This design was run with a modified .lib file in place of the original IHP SG13G2 PDK's. Gate delays, capacitances and power were changed (see the excerpt below), so these are not the results of the original IHP SG13G2. The PDK's .lef, .gds and wire RC files are unchanged.

[src/rtl/arith_mult_cst_csd.sv]
// Pipelined multiply by a compile-time constant in signed-power-of-two form.
// Define ARITH_MULT_CST_CSD_DATA_RST_EN to reset every data pipeline register to 0.

// Data pipeline register; resettable only when the data-reset build is selected.
module arith_mult_cst_csd_dreg #(
    parameter int unsigned W = 1
) (
    input  logic         clk,
    input  logic         s_rst_n,
    input  logic [W-1:0] d_i,
    output logic [W-1:0] q_o
);
    logic [W-1:0] data_q;

`ifdef ARITH_MULT_CST_CSD_DATA_RST_EN
    always_ff @(posedge clk or negedge s_rst_n) begin
        if (!s_rst_n) data_q <= '0;
        else          data_q <= d_i;
    end
`else
    logic unused_rst;
    assign unused_rst = s_rst_n;

    always_ff @(posedge clk) begin
        data_q <= d_i;
    end
`endif

    assign q_o = data_q;
endmodule

// One adder-tree level: pairs operands, an odd trailing operand passes through.
module arith_mult_cst_csd_lvl #(
    parameter int unsigned Z_W  = 128,
    parameter int unsigned N    = 3,
    parameter int unsigned N_IN = 3,
    parameter bit          REG  = 1'b1
) (
    input  logic                  clk,
    input  logic                  s_rst_n,
    input  logic [N-1:0][Z_W-1:0] op_i,
    output logic [N-1:0][Z_W-1:0] sum_o
);
    logic [N-1:0][Z_W-1:0] sum_c;
    logic                  unused_ops;

    // Entries beyond the active operand count are zero and fold away.
    assign unused_ops = ^op_i;

    for (genvar j = 0; j < N; j++) begin : g_node
        if (2 * j + 1 < N_IN) begin : g_add
            assign sum_c[j] = op_i[2*j] + op_i[2*j+1];
        end else if (2 * j < N_IN) begin : g_pass
            assign sum_c[j] = op_i[2*j];
        end else begin : g_zero
            assign sum_c[j] = '0;
        end
    end

    if (REG) begin : g_reg
        arith_mult_cst_csd_dreg #(.W(N * Z_W)) u_reg (
            .clk     (clk),
            .s_rst_n (s_rst_n),
            .d_i     (sum_c),
            .q_o     (sum_o)
        );
    end else begin : g_comb
        logic unused_clk;
        assign unused_clk = clk ^ s_rst_n;
        assign sum_o      = sum_c;
    end
endmodule

module arith_mult_cst_csd #(
    parameter int unsigned              IN_W            = 64,
    parameter int unsigned              CST_W           = 64,
    parameter int unsigned              TERM_NB         = 3,
    parameter logic [TERM_NB-1:0][31:0] TERM_POW        = {32'd64, 32'd32, 32'd0},
    parameter logic [TERM_NB-1:0]       TERM_SGN        = 3'b010,
    parameter logic [CST_W-1:0]         CST             = 64'hFFFF_FFFF_0000_0001,
    parameter bit                       IN_PIPE         = 1'b1,
    parameter int unsigned              ADD_PIPE_PERIOD = 1,
    parameter int unsigned              SIDE_W          = 0,
    parameter logic [1:0]               RST_SIDE        = 2'b00
) (
    input  logic                                 clk,
    input  logic                                 s_rst_n,
    input  logic [IN_W-1:0]                      a,
    input  logic                                 in_avail,
    input  logic [(SIDE_W > 0 ? SIDE_W : 1)-1:0] in_side,
    output logic [IN_W+CST_W-1:0]                z,
    output logic                                 out_avail,
    output logic [(SIDE_W > 0 ? SIDE_W : 1)-1:0] out_side
);
    localparam int unsigned TERM_NB_MAX = 8;
    localparam int unsigned Z_W         = IN_W + CST_W;
    localparam int unsigned SIDE_WI     = (SIDE_W > 0) ? SIDE_W : 1;
    localparam int unsigned SUM_W       = CST_W + 8;
    localparam int unsigned P_SAFE      = (ADD_PIPE_PERIOD == 0) ? 1 : ADD_PIPE_PERIOD;
    localparam int unsigned LVL_NB      = $clog2(TERM_NB);
    localparam int unsigned STG_NB      = (LVL_NB == 0) ? 1 : (LVL_NB + P_SAFE - 1) / P_SAFE;
    localparam int unsigned LAT         = 32'(IN_PIPE) + STG_NB;

    // Exact signed sum of the terms, wide enough for eight terms of 2**CST_W.
    function automatic logic signed [SUM_W-1:0] term_sum();
        logic signed [SUM_W-1:0] acc;
        acc = '0;
        for (int i = 0; i < int'(TERM_NB); i++) begin
            if (TERM_SGN[i]) acc = acc - (SUM_W'(1) << TERM_POW[i]);
            else             acc = acc + (SUM_W'(1) << TERM_POW[i]);
        end
        return acc;
    endfunction

    function automatic bit pow_ok();
        bit ok;
        ok = 1'b1;
        for (int i = 0; i < int'(TERM_NB); i++) begin
            if (TERM_POW[i] > CST_W) ok = 1'b0;
        end
        return ok;
    endfunction

    function automatic int unsigned nodes(input int unsigned l);
        return (TERM_NB + (32'd1 << l) - 32'd1) >> l;
    endfunction

    function automatic bit lvl_reg(input int unsigned l);
        return ((l % P_SAFE) == 0) || (l == LVL_NB);
    endfunction

    localparam logic signed [SUM_W-1:0] CST_SUM = term_sum();
    localparam logic signed [SUM_W-1:0] CST_EXT = SUM_W'(CST);

    if (TERM_NB < 1 || TERM_NB > TERM_NB_MAX) begin : g_chk_nb
        $fatal(1, "arith_mult_cst_csd: TERM_NB=%0d outside 1..%0d", TERM_NB, TERM_NB_MAX);
    end
    if (ADD_PIPE_PERIOD < 1) begin : g_chk_period
        $fatal(1, "arith_mult_cst_csd: ADD_PIPE_PERIOD=%0d must be >= 1", ADD_PIPE_PERIOD);
    end
    if (!pow_ok()) begin : g_chk_pow
        $fatal(1, "arith_mult_cst_csd: TERM_POW=%0h exceeds CST_W=%0d", TERM_POW, CST_W);
    end
    if (CST_SUM != CST_EXT || CST_SUM <= 0) begin : g_chk_cst
        $fatal(1, "arith_mult_cst_csd: terms do not give CST=%0d (CST_W=%0d TERM_POW=%0h TERM_SGN=%0b)",
               CST, CST_W, TERM_POW, TERM_SGN);
    end

    logic [IN_W-1:0]              a_op;
    logic [TERM_NB-1:0][Z_W-1:0]  lvl0;
    logic [TERM_NB-1:0][Z_W-1:0]  lvl1;
    logic [TERM_NB-1:0][Z_W-1:0]  lvl2;
    logic [TERM_NB-1:0][Z_W-1:0]  lvl3;
    logic [Z_W-1:0]               z_q;
    logic                         unused_tree;

    if (IN_PIPE) begin : g_in_pipe
        arith_mult_cst_csd_dreg #(.W(IN_W)) u_in_reg (
            .clk     (clk),
            .s_rst_n (s_rst_n),
            .d_i     (a),
            .q_o     (a_op)
        );
    end else begin : g_in_comb
        assign a_op = a;
    end

    // Shifted operand per term; subtracted terms enter the tree already negated.
    for (genvar i = 0; i < TERM_NB; i++) begin : g_term
        logic [Z_W-1:0] shifted;
        assign shifted = Z_W'(a_op) << TERM_POW[i];
        if (TERM_SGN[i]) begin : g_neg
            assign lvl0[i] = Z_W'(0) - shifted;
        end else begin : g_pos
            assign lvl0[i] = shifted;
        end
    end

    // At most three levels for eight terms; unused levels are wires.
    if (LVL_NB >= 1) begin : g_lvl1
        arith_mult_cst_csd_lvl #(.Z_W(Z_W), .N(TERM_NB), .N_IN(nodes(0)), .REG(lvl_reg(1))) u_lvl (
            .clk     (clk),
            .s_rst_n (s_rst_n),
            .op_i    (lvl0),
            .sum_o   (lvl1)
        );
    end else begin : g_thru1
        assign lvl1 = lvl0;
    end

    if (LVL_NB >= 2) begin : g_lvl2
        arith_mult_cst_csd_lvl #(.Z_W(Z_W), .N(TERM_NB), .N_IN(nodes(1)), .REG(lvl_reg(2))) u_lvl (
            .clk     (clk),
            .s_rst_n (s_rst_n),
            .op_i    (lvl1),
            .sum_o   (lvl2)
        );
    end else begin : g_thru2
        assign lvl2 = lvl1;
    end

    if (LVL_NB >= 3) begin : g_lvl3
        arith_mult_cst_csd_lvl #(.Z_W(Z_W), .N(TERM_NB), .N_IN(nodes(2)), .REG(lvl_reg(3))) u_lvl (
            .clk     (clk),
            .s_rst_n (s_rst_n),
            .op_i    (lvl2),
            .sum_o   (lvl3)
        );
    end else begin : g_thru3
        assign lvl3 = lvl2;
    end

    assign unused_tree = ^(lvl3 >> Z_W);

    // A single term has no adder level, so it still gets one output register.
    if (LVL_NB == 0) begin : g_single
        arith_mult_cst_csd_dreg #(.W(Z_W)) u_out_reg (
            .clk     (clk),
            .s_rst_n (s_rst_n),
            .d_i     (lvl3[0]),
            .q_o     (z_q)
        );
    end else begin : g_tree_out
        assign z_q = lvl3[0];
    end

    assign z = z_q;

    logic [LAT-1:0] avail_q;

    always_ff @(posedge clk or negedge s_rst_n) begin
        if (!s_rst_n) avail_q <= '0;
        else          avail_q <= LAT'({avail_q, in_avail});
    end

    assign out_avail = avail_q[LAT-1];

    if (SIDE_W > 0) begin : g_side
        logic [SIDE_WI-1:0] side_q [LAT];

        if (RST_SIDE != 2'b00) begin : g_side_rst
            localparam logic [SIDE_WI-1:0] SIDE_RST = {SIDE_WI{RST_SIDE[1] & ~RST_SIDE[0]}};

            always_ff @(posedge clk or negedge s_rst_n) begin
                if (!s_rst_n) begin
                    for (int k = 0; k < int'(LAT); k++) side_q[k] <= SIDE_RST;
                end else begin
                    side_q[0] <= in_side;
                    for (int k = 1; k < int'(LAT); k++) side_q[k] <= side_q[k-1];
                end
            end
        end else begin : g_side_nrst
            always_ff @(posedge clk) begin
                side_q[0] <= in_side;
                for (int k = 1; k < int'(LAT); k++) side_q[k] <= side_q[k-1];
            end
        end

        assign out_side = side_q[LAT-1];
    end else begin : g_no_side
        logic unused_side;
        assign unused_side = ^in_side;
        assign out_side    = '0;
    end
endmodule

[config.mk]
export PLATFORM = ihp-sg13g2
export DESIGN_NAME = arith_mult_cst_csd
export DESIGN_NICKNAME = d
export VERILOG_FILES = /design/src/rtl/arith_mult_cst_csd.sv
export SDC_FILE = /design/constraint.sdc
export NUM_CORES = 1
export LEC_CHECK = 0
export BUFFER_PORTS_ARGS = -buffer_cell sg13g2_buf_2
export CORE_MARGIN = 35
export CORE_UTILIZATION = 54
export DETAILED_ROUTE_END_ITERATION = 12
export GPL_ROUTABILITY_DRIVEN = 0
export LIB_FILES = /design/modified/sg13g2_stdcell_typ_1p20V_25C.lib
export PLACE_DENSITY = 0.75
export SYNTH_ARGS = -nofsm -noshare
export SYNTH_HDL_FRONTEND = slang
export SYNTH_SLANG_ARGS = --single-unit
export TNS_END_PERCENT = 30
[constraint.sdc]
create_clock -name clk -period 3.91 [get_ports clk]
set_clock_uncertainty 0.1 [all_clocks]
set_input_delay 0.1955 -clock clk [delete_from_list [all_inputs] [get_ports clk]]
set_output_delay 0.1955 -clock clk [all_outputs]
set_load 0.05 [all_outputs]
[ihp-sg13g2_excerpts/config.mk]
# Some lines of ihp-sg13g2/config.mk
# The design's config.mk overrides what is set with ?=.
export DONT_USE_CELLS += \
sg13g2_lgcp_1 \
sg13g2_sighold \
sg13g2_slgcp_1 \
sg13g2_dfrbp_2
export MIN_ROUTING_LAYER    ?= Metal2
export MAX_ROUTING_LAYER    ?= Metal5
[ihp-sg13g2_excerpts/tech.lef]
# Some lines of ihp-sg13g2/lef/sg13g2_tech.lef
LAYER Metal2
  TYPE ROUTING ;
  DIRECTION VERTICAL ;
  PITCH 0.48 ;
  WIDTH 0.20 ;
END Metal2
LAYER Metal3
  TYPE ROUTING ;
  DIRECTION HORIZONTAL ;
  PITCH 0.42 ;
  WIDTH 0.20 ;
END Metal3
LAYER Metal4
  TYPE ROUTING ;
  DIRECTION VERTICAL ;
  PITCH 0.48 ;
  WIDTH 0.20 ;
END Metal4
LAYER Metal5
  TYPE ROUTING ;
  DIRECTION HORIZONTAL ;
  PITCH 0.42 ;
  WIDTH 0.20 ;
END Metal5
# Some lines of ihp-sg13g2/lef/sg13g2_stdcell.lef
SITE CoreSite
  CLASS CORE ;
  SIZE 0.48 BY 3.78 ;
END CoreSite
[ihp-sg13g2_excerpts/setRC.tcl]
# Some lines of ihp-sg13g2/setRC.tcl
# Resistance in kohm and capacitance in pF, per um of wire. Final timing uses extracted values instead.
set_layer_rc -layer Metal2 -resistance 2.53519E-03 -capacitance 1.69121E-04
set_layer_rc -layer Metal3 -resistance 1.54329E-03 -capacitance 1.82832E-04
set_layer_rc -layer Metal4 -resistance 6.31424E-04 -capacitance 1.66454E-04
set_layer_rc -layer Metal5 -resistance 6.84051E-04 -capacitance 8.57431E-05
set_wire_rc -signal -resistance 2.07259E-03 -capacitance 1.73072E-04
set_wire_rc -clock -resistance 2.48603E-03 -capacitance 1.44812E-04
[ihp-sg13g2_excerpts/modified/cells.lib]
/* modified .lib: these are not the original PDK's values */
/* An excerpt, not the whole library; the values are the modified ones that the flow read. Cells:
   for some kinds of gate, the type with the most total area after synthesis of run 1. Some cells of
   the worst setup path after layout of run 1 are included. Delay tables are given for some arcs of
   that path, cut to the rows and columns near its slews and loads. Of an arc's conditions, only
   those that set its delay on the path are kept. The other tables are samples, cut to their first
   index points. Other cells, attributes and tables are omitted. */
/* /design/modified/sg13g2_stdcell_typ_1p20V_25C.lib (modified) */
library (sg13g2_stdcell_typ_1p20V_25C) {
  delay_model : table_lookup;
  capacitive_load_unit (1,pf);
  leakage_power_unit : "1pW";
  time_unit : "1ns";
  voltage_unit : "1V";
  nom_voltage : 1.2;
  power_lut_template (POWER_7x7ds1) {
    variable_1 : input_transition_time;
    variable_2 : total_output_net_capacitance;
  }
  lu_table_template (TIMING_DELAY_7x7ds1) {
    variable_1 : input_net_transition;
    variable_2 : total_output_net_capacitance;
  }
  power_lut_template (passive_POWER_7x1ds1) {
    variable_1 : input_transition_time;
  }
  cell (sg13g2_a21oi_1) {
    area : 9.072;
    cell_leakage_power : 77.8444;
    pin (Y) {
      direction : "output";
      function : "!((A1*A2)+B1)";
    }
    pin (A1) {
      direction : "input";
      capacitance : 0.00283308;
    }
    pin (A2) {
      direction : "input";
      capacitance : 0.00286652;
    }
    pin (B1) {
      direction : "input";
      capacitance : 0.00270559;
    }
  }
  cell (sg13g2_a22oi_1) {
    area : 10.8486;
    pin (Y) {
      direction : "output";
      function : "!((A1*A2)+(B1*B2))";
      timing () {
        related_pin : "A1";
        timing_sense : negative_unate;
        timing_type : combinational;
        when : "(A2 * B1)";
        cell_fall (TIMING_DELAY_7x7ds1) {
          index_1 ("0.174, 0.3294, 0.6408");
          index_2 ("0.001, 0.0234");
          values ( \
            "0.117689, 0.267325", \
            "0.1527, 0.340157", \
            "0.201614, 0.449405" \
          );
        }
      }
    }
    pin (A1) {
      direction : "input";
      capacitance : 0.00291739;
    }
    pin (A2) {
      direction : "input";
      capacitance : 0.00290995;
    }
    pin (B1) {
      direction : "input";
      capacitance : 0.0028556;
    }
    pin (B2) {
      direction : "input";
      capacitance : 0.00283447;
    }
  }
  cell (sg13g2_and2_1) {
    area : 9.072;
    cell_leakage_power : 114.216;
    pin (X) {
      direction : "output";
      function : "(A*B)";
      timing () {
        related_pin : "B";
        timing_sense : positive_unate;
        timing_type : combinational;
        cell_fall (TIMING_DELAY_7x7ds1) {
          index_1 ("0.0186, 0.0966");
          index_2 ("0.001, 0.0234");
          values ( \
            "0.0854083, 0.163971", \
            "0.135339, 0.215474" \
          );
        }
      }
    }
    pin (A) {
      direction : "input";
      capacitance : 0.0022883;
    }
    pin (B) {
      direction : "input";
      capacitance : 0.00228251;
    }
  }
  cell (sg13g2_buf_1) {
    area : 7.2576;
    cell_leakage_power : 97.079;
    pin (X) {
      direction : "output";
      function : "A";
      timing () {
        related_pin : "A";
        timing_sense : positive_unate;
        timing_type : combinational;
        cell_fall (TIMING_DELAY_7x7ds1) {
          index_1 ("0.0186, 0.0966, 0.174");
          index_2 ("0.001, 0.0234");
          values ( \
            "0.0895871, 0.183415", \
            "0.145318, 0.241631", \
            "0.179216, 0.277889" \
          );
        }
      }
    }
    pin (A) {
      direction : "input";
      capacitance : 0.00165227;
    }
  }
  cell (sg13g2_dfrbpq_1) {
    area : 48.9888;
    cell_leakage_power : 398.202;
    pin (Q) {
      direction : "output";
      function : "IQ";
    }
    pin (CLK) {
      direction : "input";
      capacitance : 0.00299125;
      internal_power () {
        rise_power (passive_POWER_7x1ds1) {
          index_1 ("0.0186, 0.0966");
          values ( \
            "0.00762229, 0.00735574" \
          );
        }
      }
    }
    pin (D) {
      direction : "input";
      capacitance : 0.00153319;
    }
    pin (RESET_B) {
      direction : "input";
      capacitance : 0.00549359;
    }
    ff (IQ,IQN) {
      clear : "RESET_B'";
      clocked_on : "CLK";
      next_state : "D";
    }
  }
  cell (sg13g2_dfrbpq_2) {
    area : 50.8032;
    pin (Q) {
      direction : "output";
      function : "IQ";
      timing () {
        related_pin : "CLK";
        timing_sense : non_unate;
        timing_type : rising_edge;
        cell_fall (TIMING_DELAY_7x7ds1) {
          index_1 ("0.0186, 0.0966, 0.174");
          index_2 ("0.001, 0.0468, 0.078");
          values ( \
            "0.203491, 0.279586, 0.322358", \
            "0.249335, 0.325342, 0.368161", \
            "0.280219, 0.35622, 0.399044" \
          );
        }
      }
    }
    pin (CLK) {
      direction : "input";
      capacitance : 0.00300138;
    }
    pin (D) {
      direction : "input";
      capacitance : 0.00153714;
    }
    pin (RESET_B) {
      direction : "input";
      capacitance : 0.00554118;
    }
    ff (IQ,IQN) {
      clear : "RESET_B'";
      clocked_on : "CLK";
      next_state : "D";
    }
  }
  cell (sg13g2_inv_1) {
    area : 5.4432;
    cell_leakage_power : 28.3514;
    pin (Y) {
      direction : "output";
      function : "!(A)";
      timing () {
        related_pin : "A";
        timing_sense : negative_unate;
        timing_type : combinational;
        cell_rise (TIMING_DELAY_7x7ds1) {
          index_1 ("0.0186, 0.0966");
          index_2 ("0.001, 0.0234");
          values ( \
            "0.0236494, 0.0976314", \
            "0.0458084, 0.146486" \
          );
        }
      }
    }
    pin (A) {
      direction : "input";
      capacitance : 0.0026954;
    }
  }
  cell (sg13g2_mux2_1) {
    area : 18.144;
    cell_leakage_power : 147.803;
    pin (X) {
      direction : "output";
      function : "(!S*A0)+(S*A1)";
      timing () {
        related_pin : "A0";
        timing_sense : positive_unate;
        timing_type : combinational;
        cell_rise (TIMING_DELAY_7x7ds1) {
          index_1 ("0.0186, 0.0966");
          index_2 ("0.001, 0.0234");
          values ( \
            "0.0785401, 0.148746", \
            "0.113845, 0.184382" \
          );
        }
      }
    }
    pin (A0) {
      direction : "input";
      capacitance : 0.00278055;
    }
    pin (A1) {
      direction : "input";
      capacitance : 0.00288461;
    }
    pin (S) {
      direction : "input";
      capacitance : 0.00505031;
    }
  }
  cell (sg13g2_nand2_1) {
    area : 7.2576;
    cell_leakage_power : 42.2477;
    pin (Y) {
      direction : "output";
      function : "!(A*B)";
    }
    pin (A) {
      direction : "input";
      capacitance : 0.00259734;
    }
    pin (B) {
      direction : "input";
      capacitance : 0.00268031;
    }
  }
  cell (sg13g2_nand3_1) {
    area : 9.072;
    pin (Y) {
      direction : "output";
      function : "!(A*B*C)";
      timing () {
        related_pin : "C";
        timing_sense : negative_unate;
        timing_type : combinational;
        cell_fall (TIMING_DELAY_7x7ds1) {
          index_1 ("0.174, 0.3294");
          index_2 ("0.001, 0.0234");
          values ( \
            "0.151831, 0.380278", \
            "0.187338, 0.449052" \
          );
        }
      }
    }
    pin (A) {
      direction : "input";
      capacitance : 0.00259179;
    }
    pin (B) {
      direction : "input";
      capacitance : 0.00270854;
    }
    pin (C) {
      direction : "input";
      capacitance : 0.00268125;
    }
  }
  cell (sg13g2_nor2_1) {
    area : 7.2576;
    cell_leakage_power : 53.071;
    pin (Y) {
      direction : "output";
      function : "!(A+B)";
    }
    pin (A) {
      direction : "input";
      capacitance : 0.00310149;
    }
    pin (B) {
      direction : "input";
      capacitance : 0.00297744;
    }
  }
  cell (sg13g2_nor4_2) {
    area : 21.7728;
    pin (Y) {
      direction : "output";
      function : "!(A+B+C+D)";
      timing () {
        related_pin : "B";
        timing_sense : negative_unate;
        timing_type : combinational;
        cell_rise (TIMING_DELAY_7x7ds1) {
          index_1 ("0.0186, 0.0966");
          index_2 ("0.001, 0.0468");
          values ( \
            "0.12981, 0.465075", \
            "0.160762, 0.497648" \
          );
        }
      }
    }
    pin (A) {
      direction : "input";
      capacitance : 0.00587406;
    }
    pin (B) {
      direction : "input";
      capacitance : 0.0058315;
    }
    pin (C) {
      direction : "input";
      capacitance : 0.0057855;
    }
    pin (D) {
      direction : "input";
      capacitance : 0.00564465;
    }
  }
  cell (sg13g2_o21ai_1) {
    area : 9.072;
    cell_leakage_power : 58.2544;
    pin (Y) {
      direction : "output";
      function : "!((A1+A2)*B1)";
      timing () {
        related_pin : "A1";
        timing_sense : negative_unate;
        timing_type : combinational;
        cell_rise (TIMING_DELAY_7x7ds1) {
          index_1 ("0.0186, 0.0966");
          index_2 ("0.001, 0.0234");
          values ( \
            "0.0755309, 0.252699", \
            "0.107744, 0.289316" \
          );
        }
      }
      internal_power () {
        related_pin : "B1";
        rise_power (POWER_7x7ds1) {
          index_1 ("0.0186, 0.0966");
          index_2 ("0.001, 0.0234");
          values ( \
            "0.00119104, 0.00155222", \
            "0.00108318, 0.00138622" \
          );
        }
      }
    }
    pin (A1) {
      direction : "input";
      capacitance : 0.0034727;
    }
    pin (A2) {
      direction : "input";
      capacitance : 0.00344082;
    }
    pin (B1) {
      direction : "input";
      capacitance : 0.00330592;
    }
  }
  cell (sg13g2_or2_1) {
    area : 9.072;
    cell_leakage_power : 70.0859;
    pin (X) {
      direction : "output";
      function : "(A+B)";
      timing () {
        related_pin : "A";
        timing_sense : positive_unate;
        timing_type : combinational;
        cell_rise (TIMING_DELAY_7x7ds1) {
          index_1 ("0.0186, 0.0966");
          index_2 ("0.001, 0.0234");
          values ( \
            "0.0698947, 0.151703", \
            "0.115978, 0.198435" \
          );
        }
      }
    }
    pin (A) {
      direction : "input";
      capacitance : 0.00180219;
    }
    pin (B) {
      direction : "input";
      capacitance : 0.0016769;
    }
  }
  cell (sg13g2_tiehi) {
    area : 7.2576;
    cell_leakage_power : 31.9364;
    pin (L_HI) {
      direction : "output";
      function : "1";
    }
  }
  cell (sg13g2_xnor2_1) {
    area : 14.5152;
    cell_leakage_power : 146.075;
    pin (Y) {
      direction : "output";
      function : "!(A^B)";
      internal_power () {
        related_pin : "B";
        rise_power (POWER_7x7ds1) {
          index_1 ("0.0186, 0.0966, 0.174");
          index_2 ("0.001, 0.0234");
          values ( \
            "0.00509098, 0.00506982", \
            "0.00487518, 0.00497608", \
            "0.00487875, 0.004985" \
          );
        }
      }
    }
    pin (A) {
      direction : "input";
      capacitance : 0.00607153;
    }
    pin (B) {
      direction : "input";
      capacitance : 0.00549537;
    }
  }
  cell (sg13g2_xor2_1) {
    area : 14.5152;
    pin (X) {
      direction : "output";
      function : "(A^B)";
      timing () {
        related_pin : "B";
        timing_sense : positive_unate;
        timing_type : combinational;
        when : "!A";
        cell_fall (TIMING_DELAY_7x7ds1) {
          index_1 ("0.174, 0.3294");
          index_2 ("0.001, 0.0234");
          values ( \
            "0.13877, 0.205252", \
            "0.17011, 0.239836" \
          );
        }
      }
    }
    pin (A) {
      direction : "input";
      capacitance : 0.00620489;
    }
    pin (B) {
      direction : "input";
      capacitance : 0.00554646;
    }
  }
}
The following results are with the modified .lib, not the original.
---- The excerpt's cells in the synthesized netlist of run 1 ----
instances and area
  cell              number  area (µm²)
  dfrbpq_1          324     15872.4
  xnor2_1           165     2395.0
  o21ai_1           153     1388.0
  buf_1             183     1328.1
  a21oi_1           127     1152.1
  nand2_1           136     987.0
  nor2_1            132     958.0
  xor2_1            62      899.9
  nand3_1           75      680.4
  and2_1            53      480.8
  inv_1             80      435.5
  a22oi_1           39      423.1
  or2_1             32      290.3
  mux2_1            14      254.0
  nor4_2            8       174.2
  tiehi             1       7.3
  other types (22)  476     5666.4
  total             2060    33392.6

---- Worst setup path after layout of run 1, arc by arc ----
With extracted wires. A load is pins plus wire; the timer also models wire resistance, so a delay can differ from the table's value at that load.
start of the path
  path type ............................... register -> register
  launch clock arrival .................... 0.5521 ns
arcs
  cell      arc       edges         input wire delay (ns)  slew at the input (ns)  fanout  output load (pF)  cell delay (ns)
  dfrbpq_2  CLK -> Q  rise -> fall  0.0000                 0.0458                  2       0.0090            0.2327
  nor4_2    A -> Y    fall -> rise  0.0000                 0.0339                  3       0.0206            0.2852
  nand4_1   A -> Y    rise -> fall  0.0007                 0.2742                  1       0.0048            0.2382
  buf_4     A -> X    fall -> fall  0.0000                 0.1912                  6       0.0423            0.2689
  nor4_2    B -> Y    fall -> rise  0.0018                 0.0862                  3       0.0259            0.3391
  buf_8     A -> X    rise -> rise  0.0008                 0.3272                  5       0.0255            0.2786
  o21ai_1   A2 -> Y   rise -> fall  0.0003                 0.0677                  1       0.0039            0.0761
  and2_1    B -> X    fall -> fall  0.0000                 0.0708                  2       0.0077            0.1425
  buf_1     A -> X    fall -> fall  0.0001                 0.0534                  1       0.0066            0.1381
  o21ai_1   A1 -> Y   fall -> rise  0.0001                 0.0519                  2       0.0099            0.1606
  nand4_1   B -> Y    rise -> fall  0.0001                 0.1514                  1       0.0091            0.2727
  o21ai_1   B1 -> Y   fall -> rise  0.0002                 0.2365                  2       0.0128            0.1604
  a22oi_1   A1 -> Y   rise -> fall  0.0002                 0.1842                  3       0.0159            0.2207
  buf_1     A -> X    fall -> fall  0.0003                 0.1668                  1       0.0040            0.1893
  o21ai_1   A2 -> Y   fall -> rise  0.0000                 0.0473                  3       0.0190            0.2234
  nand3_1   C -> Y    rise -> fall  0.0004                 0.2534                  1       0.0081            0.2476
  xor2_1    B -> X    fall -> fall  0.0001                 0.1840                  1       0.0028            0.1460
at the end point
  arrival time ............................ 4.1774 ns
  required time ........................... 4.2085 ns
  setup slack ............................. 0.0311 ns

The following results are with the modified .lib, not the original.
==> impl_summary.txt, run 1 <==
----------------------------------------------------
[Worst setup path]
  Startpoint class of the critical path ... flip-flop
  End of the worst register-to-register path ... g_lvl1.u_lvl.g_reg.u_reg.q_o[70]
  Type of the worst setup path ... flip-flop to flip-flop
  Critical-path maximum fanout ... 6
  Worst r2r path cells ... 16
  Crit Reg-Reg Startpoint ... g_in_pipe.u_in_reg.q_o[2]
  Worst endpoint data arrival time ... 4.18 ns
  Critical path required time ... 4.21 ns
  FF-to-FF setup slack ... 0.03 ns
  Endpoint kind of the worst setup timing path ... flip-flop

[Synthesis]
  Synth top cells by count ... dfrbpq_1 (324), buf_1 (183), xnor2_1 (165)
  Top flip-flop cell by instance count after synthesis ... dfrbpq_1
  Post-synthesis instance total ... 2060
  Leading area contributor after synthesis ... dfrbpq_1
  Count of warnings emitted by yosys ... 1
  Average cell area after synthesis ... 16.2 um2
  Post-synth top area share ... 47.5%
  Number of distinct library cells after synthesis ... 38
  Post-synthesis instance area ... 0.0334 mm2
  Top area cells in the synthesized netlist ... dfrbpq_1 (48%), xnor2_1 (7.2%), o21ai_1 (4.2%)
  Synth Register Bits ... 324
  Sequential-to-total area share from yosys stat ... 47.5%
  Most numerous cell in the Yosys netlist ... dfrbpq_1

[GRT]
  Wire length of the first global-routing pass ... 110000 um
  Remaining Overflow, GRT ... 0
  Number of global-route vias before repair ... 15323
  GRT Overall Usage ... 9.09%
  Number of antenna violations at the first check in global routing ... 0
  Pin count of the biggest net entering global routing ... 9

[Layout]
  Area growth from synthesis to final layout ... 22.3%
  Inserted Diodes ... 0
  Fraction of final layout cells with drive strength greater than 1 ... 12.5%
  Post-route cell area ... 0.0408 mm2
  Net count reported at finish ... 2787
  Layout Utilization ... 66.8%

[STA]
  Hold violation total from the final report ... 0
  Number of max-fanout violations in the final report ... 0
  Final count of negative-setup-slack endpoints ... 0
  Maximum frequency from static timing analysis ... 258 MHz
  RSZ-0062 raised after global routing ... true
  Final-report max-slew violation count ... 0
  Worst hold margin ... 0.134 ns
  Crit path time final ... 3.88 ns
  Headroom to the max-slew limit ... 82.7%
  Final period util ... 99.2%
  Transition time at the pin with the least slew margin ... 0.433 ns

[Clocking]
  Clock network latency to the later pin of the worst-skew pair ... 0.56 ns
  Maximum level of the CTS H-tree ... 3
  Total clock sinks ... 324
  Clk slew on worst S/H paths ... 0.05 ns
  Clock root buffer ... buf_8
  Total CTS buffers ... 50
  CTS tree ... built
  Number of buffers on the longest clock path ... 3

[Routing]
  Number of vias per cell after detailed routing ... 5.93
  Initial detailed-routing violation count ... 1292
  Number of vias after detailed routing ... 16166
  Antenna-violating nets left ... 0
  First-pass iteration count of the detailed router ... 5
  DRC errors left ... 0
  Routed wire length ... 74800 um
  Per-cell routed wire length ... 27.4 um

[Worst hold path]
  Type of the tightest min-delay check ... flip-flop to flip-flop
  Worst hold stages ... 0
  End point of the most critical hold path ... g_lvl2.u_lvl.g_reg.u_reg.q_o[63]
  Launch point of the worst hold path ... g_lvl1.u_lvl.g_reg.u_reg.q_o[63]

[Flow run]
  Max-cap violation count ... 0

[Power]
  Overall power of the completed layout ... 7.08 mW
  Pwr/cell area ... 173 mW/mm2
  Max rail drop VDD ... 4.08 mV
  Leakage ... 967 nW

[Die]
  Well tap count ... 0
  Die extent in x ... 319 um
  Starting utilization of the core area ... 54.7%
  Num rows ... 65
  Number of top-level pins ... 198
  Floorplan die area ... 0.102 mm2
  Die Ht ... 319 um
  Placeable core region ... 0.0611 mm2

[Place]
  # port buffers ... 195
  Area after detailed placement ... 0.0367 mm2
  Final HPWL from detailed placement ... 58900 um

[Outcome]
  Status ... completed

----------------------------------------------------
worst max path at each step:
| stage | startpoint | to | slack, ns | cells past startpoint |
|---|---|---|---|---|
| finish | g_in_pipe.u_in_reg.q_o[2] | g_lvl1.u_lvl.g_reg.u_reg.q_o[70] | 0.03 | 16 |
| global route | g_in_pipe.u_in_reg.q_o[0] | g_lvl1.u_lvl.g_reg.u_reg.q_o[63] | -0.20 | 19 |
| CTS | g_in_pipe.u_in_reg.q_o[16] | g_lvl1.u_lvl.g_reg.u_reg.q_o[90] | 0.04 | 15 |
| detailed placement | g_in_pipe.u_in_reg.q_o[16] | g_lvl1.u_lvl.g_reg.u_reg.q_o[70] | -0.02 | 15 |
| global placement | g_in_pipe.u_in_reg.q_o[2] | g_lvl1.u_lvl.g_reg.u_reg.q_o[81] | 0.10 | 16 |
| floorplan | g_in_pipe.u_in_reg.q_o[2] | g_lvl1.u_lvl.g_reg.u_reg.q_o[92] | 0.28 | 21 |
cell families (layout without fill, tap and decap cells):
logic type / after synthesis / after routing / synth area share [%]
AND/OR/NAND/NOR: 729 / 729 / 20.1
AO/OA/AOI/OAI: 396 / 396 / 12.0
buffers and inverters: 368 / 713 / 9.66
flip-flops: 324 / 324 / 47.5
XOR/XNOR: 227 / 227 / 9.87
multiplexers: 14 / 14 / 0.761
other: 2 / 322 / 0.0435
metrics by stage:
step | setup TNS, ns | worst slack, ns | std cells
after global placement | 0 | 0.105 | 2552
after detailed placement | -0.0170 | -0.0170 | 2552
after floorplan | 0 | 0.280 | 2380
after global routing | -3.72 | -0.200 | 2725
after CTS | 0 | 0.0377 | 2679
final | 0 | 0.0311 | 2725
metal layers:
metal,vias up,wire [um],GRT usage (%)
Metal5,-,122,0
Metal1,8128,-,-
Metal3,790,31900,14.1
Metal4,24,4510,0.362
Metal2,7224,38300,22.7
repair_timing:
item / in CTS / in global routing
pin swaps: 4 / 42
endpoints found under the setup margin: 2 / 59
setup buffers: 3 / 46
gates resized for setup: 1 / 56
hold buffers: 66 / 0
endpoints found under the hold margin: 68 / 0
critical path, stage by stage (launching register included):
cell and delay [ns]:
dfrbpq_2 0.23, nor4_2 0.29, nand4_1 0.24, buf_4 0.27, nor4_2 0.34, buf_8 0.28
o21ai_1 0.08, and2_1 0.14, buf_1 0.14, o21ai_1 0.16, nand4_1 0.27, o21ai_1 0.16
a22oi_1 0.22, buf_1 0.19, o21ai_1 0.22, nand3_1 0.25, xor2_1 0.15
report_power, final:
| group | internal, mW | switching (mW) |
|---|---|---|
| clock | 1.65 | 0.930 |
| sequential | 3.29 | 0.115 |
| combinational | 0.308 | 0.786 |
sequential cells by signal (all words and copies together) (netlist names):
| signal | count |
|---|---|
| avail_q | 3 |
| g_in_pipe.u_in_reg.q_o | 64 |
| g_lvl1.u_lvl.g_reg.u_reg.q_o | 129 |
| g_lvl2.u_lvl.g_reg.u_reg.q_o | 128 |
cell usage in the layout (no fill, tap or decap), types with 36 or more instances in the layout:
cell type and count:
buf_16 49, buf_1 273, nand2b_1 41, a21o_1 40
xor2_1 62, a22oi_1 39, a21oi_1 120, nor2_1 131
xnor2_1 165, inv_1 80, a221oi_1 36, nand2_1 135
nand4_1 38, buf_2 225, dfrbpq_1 322, tiehi 321
nor3_1 54, dlygate4sd3_1 66, o21ai_1 153, and2_1 52
nand3_1 75
cell type report:
class	count	area [um2]
fill	2871	20300
sequential	324	15900
multi-input combinational	1366	14400
timing repair buffer	575	5330
clock buffer	58	2430
tie	322	2340
inverter	80	435
(Power assumes the default switching activity.)
==> run 2, diff against run 1 <==
CORE_UTILIZATION = 59   (was 54)
PLACE_DENSITY = 0.76   (was 0.75)
SYNTH_HIERARCHICAL = 1   (was default)
The following results are with the modified .lib, not the original.
==> impl_summary.txt, run 2 <==
----------------------------------------------------
[STA]
  Transition time at the pin with the least slew margin ... 0.734 ns (+0.301 ns)
  Maximum frequency from static timing analysis ... 198 MHz (-23%)
  Sum Neg Setup Slack ... -60.66 ns (-60.66 ns)
  Crit path time final ... 5.06 ns (+1.18 ns)
  Final critical-path setup slack ... -1.15 ns (-1.18 ns)
  Final-report max-slew violation count ... 0 (unchanged)
  RSZ-0062 raised after global routing ... true
  Number of max-fanout violations in the final report ... 2 (+2)
  Hold violation total from the final report ... 0 (unchanged)
  Headroom to the max-slew limit ... 70.7% (-12 points)
  Final count of negative-setup-slack endpoints ... 81 (+81)
  Final period util ... 129% (+30 points)

[Clocking]
  CTS tree ... built
  Clk slew on worst S/H paths ... 0.04 ns (about the same)
  Clock root buffer ... buf_16
  Number of buffers on the longest clock path ... 3 (unchanged)
  Total CTS buffers ... 74 (+48%)
  Maximum level of the CTS H-tree ... 4 (+1)
  Total clock sinks ... 451 (+39%)
  Clock network latency to the later pin of the worst-skew pair ... 0.59 ns (+0.03 ns)

[Power]
  Pwr/cell area ... 180 mW/mm2 (+3.8%)
  Leakage ... 1540 nW (+60%)
  Max rail drop VDD ... 5.09 mV (+25%)

[Worst setup path]
  End of the worst register-to-register path ... g_lvl1.u_lvl/g_reg.u_reg/q_o[122]
  Crit path max-delay family ... simple AND/OR/NAND/NOR gates
  Endpoint kind of the worst setup timing path ... flip-flop
  Delay contributed by the slowest stage of the critical path ... 0.33 ns (about the same)
  Worst r2r path cells ... 21 (+5)
  Worst path buffer plus inverter count ... 3 (-1)
  Critical path required time ... 4.24 ns (+0.03 ns)
  Critical Path Sink ... g_lvl1.u_lvl/g_reg.u_reg/q_o[122]
  Critical Path Start ... g_in_pipe.u_in_reg/q_o[0]
  Type of the worst setup path ... flip-flop to flip-flop
  FF-to-FF setup slack ... -1.15 ns (-1.18 ns)
  Number of gates on the worst path with buffers counted ... 21 (+5)
  Crit Reg-Reg Startpoint ... g_in_pipe.u_in_reg/q_o[0]
  Worst endpoint data arrival time ... 5.39 ns (+1.21 ns)
  Startpoint class of the critical path ... flip-flop
  Critical-path cell with the highest stage delay ... nand4_1
  Critical-path maximum fanout ... 8 (+2)
  Ordered list of cells on the worst path ... nor4_2 > nand4_1 > buf_1 > nor4_2 > buf_2 > nand3_1 > buf_4 > nor4_2 > xnor2_1 > xor2_1 > nand4_1 > nor3_2 > nand3_1 > or4_1 > o21ai_1 > a221oi_1 > o21ai_1 > a221oi_1 > o21ai_1 > a21oi_2 > xor2_1

[Outcome]
  Status ... finished with violations
  Failing checks ... max-fanout violations, negative setup slack

[Layout]
  Net count reported at finish ... 6022 (+120%)
  Filler cell count ... 5368 (+87%)
  Footprint of the multi-input gates ... 0.0364 mm2 (+150%)
  Most frequent cells in the layout ... buf_1 (816), o21ai_1 (477), tiehi (448), dfrbpq_1 (446), xnor2_1 (379)
  Leading cell type in the layout, fill and taps excluded ... buf_1
  Sequential cell area ... 0.0221 mm2 (+39%)
  Fraction of final layout cells with drive strength greater than 1 ... 8.10% (-4.4 points)
  Area growth from synthesis to final layout ... 18.1%
  Max FFs per register ... 256 (+98%)
  Post-route cell area ... 0.0776 mm2 (+90%)

[Worst hold path]
  Type of the tightest min-delay check ... flip-flop to flip-flop

[Flow run]
  Max-cap violation count ... 0 (unchanged)

[Routing]
  Number of vias after detailed routing ... 35922 (+120%)
  Per-cell routed wire length ... 26.4 um (-3.7%)
  Number of vias per cell after detailed routing ... 6.02 (+1.4%)
  Antenna-violating nets left ... 0 (unchanged)
  DRC errors left ... 0 (unchanged)
  Initial detailed-routing violation count ... 2800 (+120%)
  First-pass iteration count of the detailed router ... 5 (unchanged)
  Routed wire length ... 158000 um (+110%)

[Die]
  Die Ht ... 404 um (+27%)
  Floorplan die area ... 0.163 mm2 (+61%)
  Number of top-level pins ... 198 (unchanged)
  Starting utilization of the core area ... 59.9% (+5.3 points)
  Die extent in x ... 404 um (+27%)
  Placeable core region ... 0.110 mm2 (+80%)
  Well tap count ... 0 (unchanged)
  Num rows ... 87 (+34%)

[Place]
  Area after detailed placement ... 0.0714 mm2 (+95%)
  # port buffers ... 195 (unchanged)
  Dpl ws ... -1.10 ns (-1.08 ns)
  Final HPWL from detailed placement ... 128000 um (+120%)

[GRT]
  GRT Overall Usage ... 12.0% (+2.9 points)
  Pin count of the biggest net entering global routing ... 17 (+8)
  Number of global-route vias before repair ... 33502 (+120%)
  Number of antenna violations at the first check in global routing ... 7 (+7)
  Wire length of the first global-routing pass ... 233000 um (+110%)
  Remaining Overflow, GRT ... 0 (unchanged)

[Synthesis]
  Post-synthesis instance total ... 4787 (+130%)
  Count of warnings emitted by yosys ... 8 (+7)
  Average cell area after synthesis ... 13.7 um2 (-15%)
  Post-synthesis instance area ... 0.0658 mm2 (+97%)

----------------------------------------------------
run 2: changes by cell type in the layout (fill, tap and decap cells not counted), moves of 99 or more:
cell      previous run  this run
buf_1              273       816
xor2_1              62       209
a21oi_1            120       340
a21o_1              40       192
inv_1               80       201
nand3_1             75       197
dfrbpq_1           322       446
or2_1               32       131
tielo                1       163
o21ai_1            153       477
nand2_1            135       302
xnor2_1            165       379
nor2_1             131       308
tiehi              321       448
run 2: stage by stage:
step,hold slack (ns),power (mW),utilization [%],instances
3_3_place_gp,0.128,9.86,65.0,5703
6_report,0.144,14.0,70.8,5972
4_1_cts,0.146,13.9,70.4,5949
2_1_floorplan,0.126,8.62,-,5394
3_5_place_dp,0.131,9.93,65.0,5703
5_1_grt,0.141,14.7,70.7,5961
run 2: how the worst min path moves through the flow:
stage | from | endpoint | slack (ns) | cells past startpoint
floorplan | avail_q[0] | avail_q[1] | 0.13 | 0
global placement | avail_q[1] | avail_q[2] | 0.13 | 0
detailed placement | avail_q[1] | avail_q[2] | 0.13 | 0
CTS | avail_q[1] | avail_q[2] | 0.15 | 0
global route | a[25] | g_in_pipe.u_in_reg/q_o[25] | 0.14 | 2
finish | avail_q[1] | avail_q[2] | 0.14 | 0
run 2: metal layers:
metal   vias to the layer above  routed length [um]  global-route usage, %
Metal5                        -                 697                 0.0720
Metal4                       48               11100                  0.651
Metal3                     1683               69900                   19.7
Metal2                    16149               76100                   28.5
Metal1                    18042                   -                      -
run 2: repair_timing:
item	in CTS	in global routing
resized for setup	60	72
endpoints found under the setup margin	85	121
hold buffers	66	0
setup buffers	99	53
pin swaps	92	99
endpoints found under the hold margin	68	0
run 2: final cells by class:
class,instances,share of cell area [%]
Tie cell,611,5.71
Clock inverter,1,0.0140
Antenna cell,11,0.0771
Inverter,201,1.41
Multi-Input combinational cell,3451,46.9
Sequential cell,451,28.5
Clock buffer,82,4.76
Timing Repair Buffer,1164,12.7
run 2: power by group:
group | total [mW] | switching, mW | internal, mW
clock network | 3.90 | 1.37 | 2.53
registers | 5.45 | 0.385 | 5.07
logic | 4.63 | 3.34 | 1.28
total | 14.0 | 5.10 | 8.88
==> run 3, diff against run 2 <==
CELL_PAD_IN_SITES_DETAIL_PLACEMENT = 1   (was default)
CELL_PAD_IN_SITES_GLOBAL_PLACEMENT = 2   (was default)
CORE_UTILIZATION = 41   (was 59)
PLACE_DENSITY = 0.77   (was 0.76)
The following results are with the modified .lib, not the original.
==> impl_summary.txt, run 3 (synthesized netlist as in run 2, its figures left out) <==
----------------------------------------------------
[GRT]
  Metal3 Use GR ... 17.6% (-2.1 points)
  Pin count of the biggest net entering global routing ... 17 (unchanged)
  Remaining Overflow, GRT ... 0 (unchanged)
  Number of antenna violations at the first check in global routing ... 1 (-6)
  Number of global-route vias before repair ... 35753 (+6.7%)
  Peak-usage layer in the global routing report ... Metal2
  GRT Overall Usage ... 10.3% (-1.7 points)
  Metal4 demand-to-capacity share in global routing ... 0.308% (-0.34 points)
  Metal2 Resource Use GR ... 23.6% (-4.9 points)
  Wire length of the first global-routing pass ... 264000 um (+14%)

[Power]
  Overall power of the completed layout ... 14.2 mW (+1.6%)
  Combinational cell fraction of total power ... 33.5% (+0.4 points)
  Switching share of power ... 37.2% (+0.73 points)
  Clock power share ... 27.9% (about the same)
  Pwr/cell area ... 182 mW/mm2 (+1.3%)
  Max rail drop VDD ... 4.41 mV (-13%)
  Power Internal ... 8.92 mW (+0.37%)
  Leakage ... 2880 nW (+87%)
  Power spent charging and discharging nets ... 5.28 mW (+3.6%)
  Sequential cell fraction of total power ... 38.5% (-0.5 points)

[Die]
  Num rows ... 105 (+21%)
  Floorplan die area ... 0.221 mm2 (+36%)
  Die extent in x ... 470 um (+17%)
  Well tap count ... 0 (unchanged)
  Number of top-level pins ... 198 (unchanged)
  Starting utilization of the core area ... 41.4% (-19 points)
  Placeable core region ... 0.159 mm2 (+45%)
  Die Ht ... 470 um (+17%)

[Flow run]
  Max-cap violation count ... 0 (unchanged)

[Clocking]
  Maximum level of the CTS H-tree ... 4 (unchanged)
  Total CTS buffers ... 74 (unchanged)
  Total clock sinks ... 451 (unchanged)
  Clk slew on worst S/H paths ... 0.04 ns (about the same)
  Clock network latency to the later pin of the worst-skew pair ... 0.59 ns (about the same)
  CTS tree ... built
  Clock root buffer ... buf_16
  Number of buffers on the longest clock path ... 3 (unchanged)

[Worst hold path]
  Type of the tightest min-delay check ... flip-flop to flip-flop
  Launch point of the worst hold path ... avail_q[0]
  Worst hold stages ... 0 (unchanged)

[Layout]
  Sequential cell area ... 0.0221 mm2 (about the same)
  Filler cell count ... 11576 (+120%)
  Footprint of the multi-input gates ... 0.0364 mm2 (about the same)
  Fraction of final layout cells with drive strength greater than 1 ... 8.54% (+0.44 points)
  Most frequent cells in the layout ... buf_1 (829), o21ai_1 (477), tiehi (448), dfrbpq_1 (445), xnor2_1 (379)
  Net count reported at finish ... 6055 (+0.55%)
  Area growth from synthesis to final layout ... 18.4%
  Fin cells ... 5996 (+0.40%)
  Leading cell type in the layout, fill and taps excluded ... buf_1
  Max FFs per register ... 256 (unchanged)

[Worst setup path]
  Type of the worst setup path ... flip-flop to flip-flop
  Number of gates on the worst path with buffers counted ... 25 (+19%)
  Worst r2r path cells ... 25 (+19%)
  Worst path buffer plus inverter count ... 6 (+3)
  Most Frequent Cell on Critical Path ... nor4_2
  Critical path required time ... 4.24 ns (about the same)
  Critical-path cell with the highest stage delay ... nand3_1
  Delay contributed by the slowest stage of the critical path ... 0.36 ns (+0.03 ns)
  Crit Reg-Reg Startpoint ... g_in_pipe.u_in_reg/q_o[2]
  Endpoint kind of the worst setup timing path ... flip-flop
  Startpoint class of the critical path ... flip-flop
  Critical Path Start ... g_in_pipe.u_in_reg/q_o[2]
  Worst endpoint data arrival time ... 5.67 ns (+0.28 ns)
  Critical-path maximum fanout ... 5 (-3)
  Crit path max-delay family ... simple AND/OR/NAND/NOR gates

[STA]
  Final critical-path setup slack ... -1.44 ns (-0.288 ns)
  Number of max-fanout violations in the final report ... 1 (-1)
  Hold violation total from the final report ... 0 (unchanged)
  Final period util ... 137% (+7.4 points)
  Final count of negative-setup-slack endpoints ... 89 (+9.9%)
  RSZ-0062 raised after global routing ... true
  Maximum frequency from static timing analysis ... 187 MHz (-5.4%)
  Final-report max-slew violation count ... 0 (unchanged)
  Transition time at the pin with the least slew margin ... 0.760 ns (+0.0264 ns)
  Headroom to the max-slew limit ... 69.7% (-1.1 points)
  Crit path time final ... 5.35 ns (+0.288 ns)

[Routing]
  Per-cell routed wire length ... 30.4 um (+15%)
  Number of vias per cell after detailed routing ... 5.77 (-4.1%)
  DRC errors left ... 0 (unchanged)
  First-pass iteration count of the detailed router ... 5 (unchanged)
  Antenna-violating nets left ... 0 (unchanged)
  Initial detailed-routing violation count ... 1773 (-37%)
  Routed wire length ... 182000 um (+15%)
  Number of vias after detailed routing ... 34592 (-3.7%)

[Place]
  Final HPWL from detailed placement ... 153000 um (+19%)
  # port buffers ... 195 (unchanged)
  Placed insts ... 5773 (+1.2%)

[Outcome]
  Status ... finished with violations
  Failing checks ... max-fanout violations, negative setup slack

----------------------------------------------------
[run 3: changes by cell type in the layout (fill, tap and decap cells not counted), sizes merged]
cell	previous run	this run
antennanp	11	2
buf	1180	1213
[run 3: power by group through the flow]
| stage | Sequential, mW | Combinational, mW | Clock [mW] |
|---|---|---|---|
| 3_5_place_dp | 5.53 | 4.64 | 0 |
| 3_3_place_gp | 5.51 | 4.60 | 0 |
| 4_1_cts | 5.48 | 4.73 | 4.03 |
| 6_report | 5.47 | 4.76 | 3.97 |
| 5_1_grt | 5.55 | 5.28 | 4.22 |
| 2_1_floorplan | 6.22 | 2.40 | 0 |
[run 3: what timing repair did]
action                                 CTS  global route
setup buffers                           89            40
gates resized for setup                 57            73
hold buffers                            66             0
setup endpoints to repair               99           126
endpoints found under the hold margin   68             0
cloned                                   0             0
pin swaps                               95            74
[run 3: final cells by class]
class                      count  area share, %
multi-input combinational   3451           46.8
timing repair buffer        1197           12.9
tie                          611           5.70
inverter                     201           1.41
clock buffer                  82           4.75
antenna                        2         0.0140
clock inverter                 1         0.0140
sequential                   451           28.4
[run 3: metal layers]
metal	vias to the layer above	wire length (um)
Metal4	24	5040
Metal2	15895	91400
Metal3	591	84200
Metal1	18082	-
Metal5	-	1320
[run 3: path summary, 6_finish.rpt]
kind,to,slack [ns]
max,g_lvl1.u_lvl/g_reg.u_reg/q_o[122],-1.44
min,avail_q[1],0.14
max reg2reg,g_lvl1.u_lvl/g_reg.u_reg/q_o[122],-1.44
min reg2reg,avail_q[1],0.14
max in group asynchronous,avail_q[0],3.25
min in group asynchronous,avail_q[2],0.43
[run 3: metrics by stage]
stage	util [%]	hold WS [ns]	TNS (ns)	setup slack (ns)	instance area [um2]
after floorplan	-	0.126	-16.69	-0.849	70300
after global placement	45.3	0.127	-68.08	-1.58	71900
after detailed placement	45.3	0.130	-74.63	-1.68	71900
after CTS	48.7	0.144	-63.90	-1.36	77300
after global routing	49.0	0.150	-109.47	-1.83	77800
final	49.0	0.143	-77.34	-1.44	77900
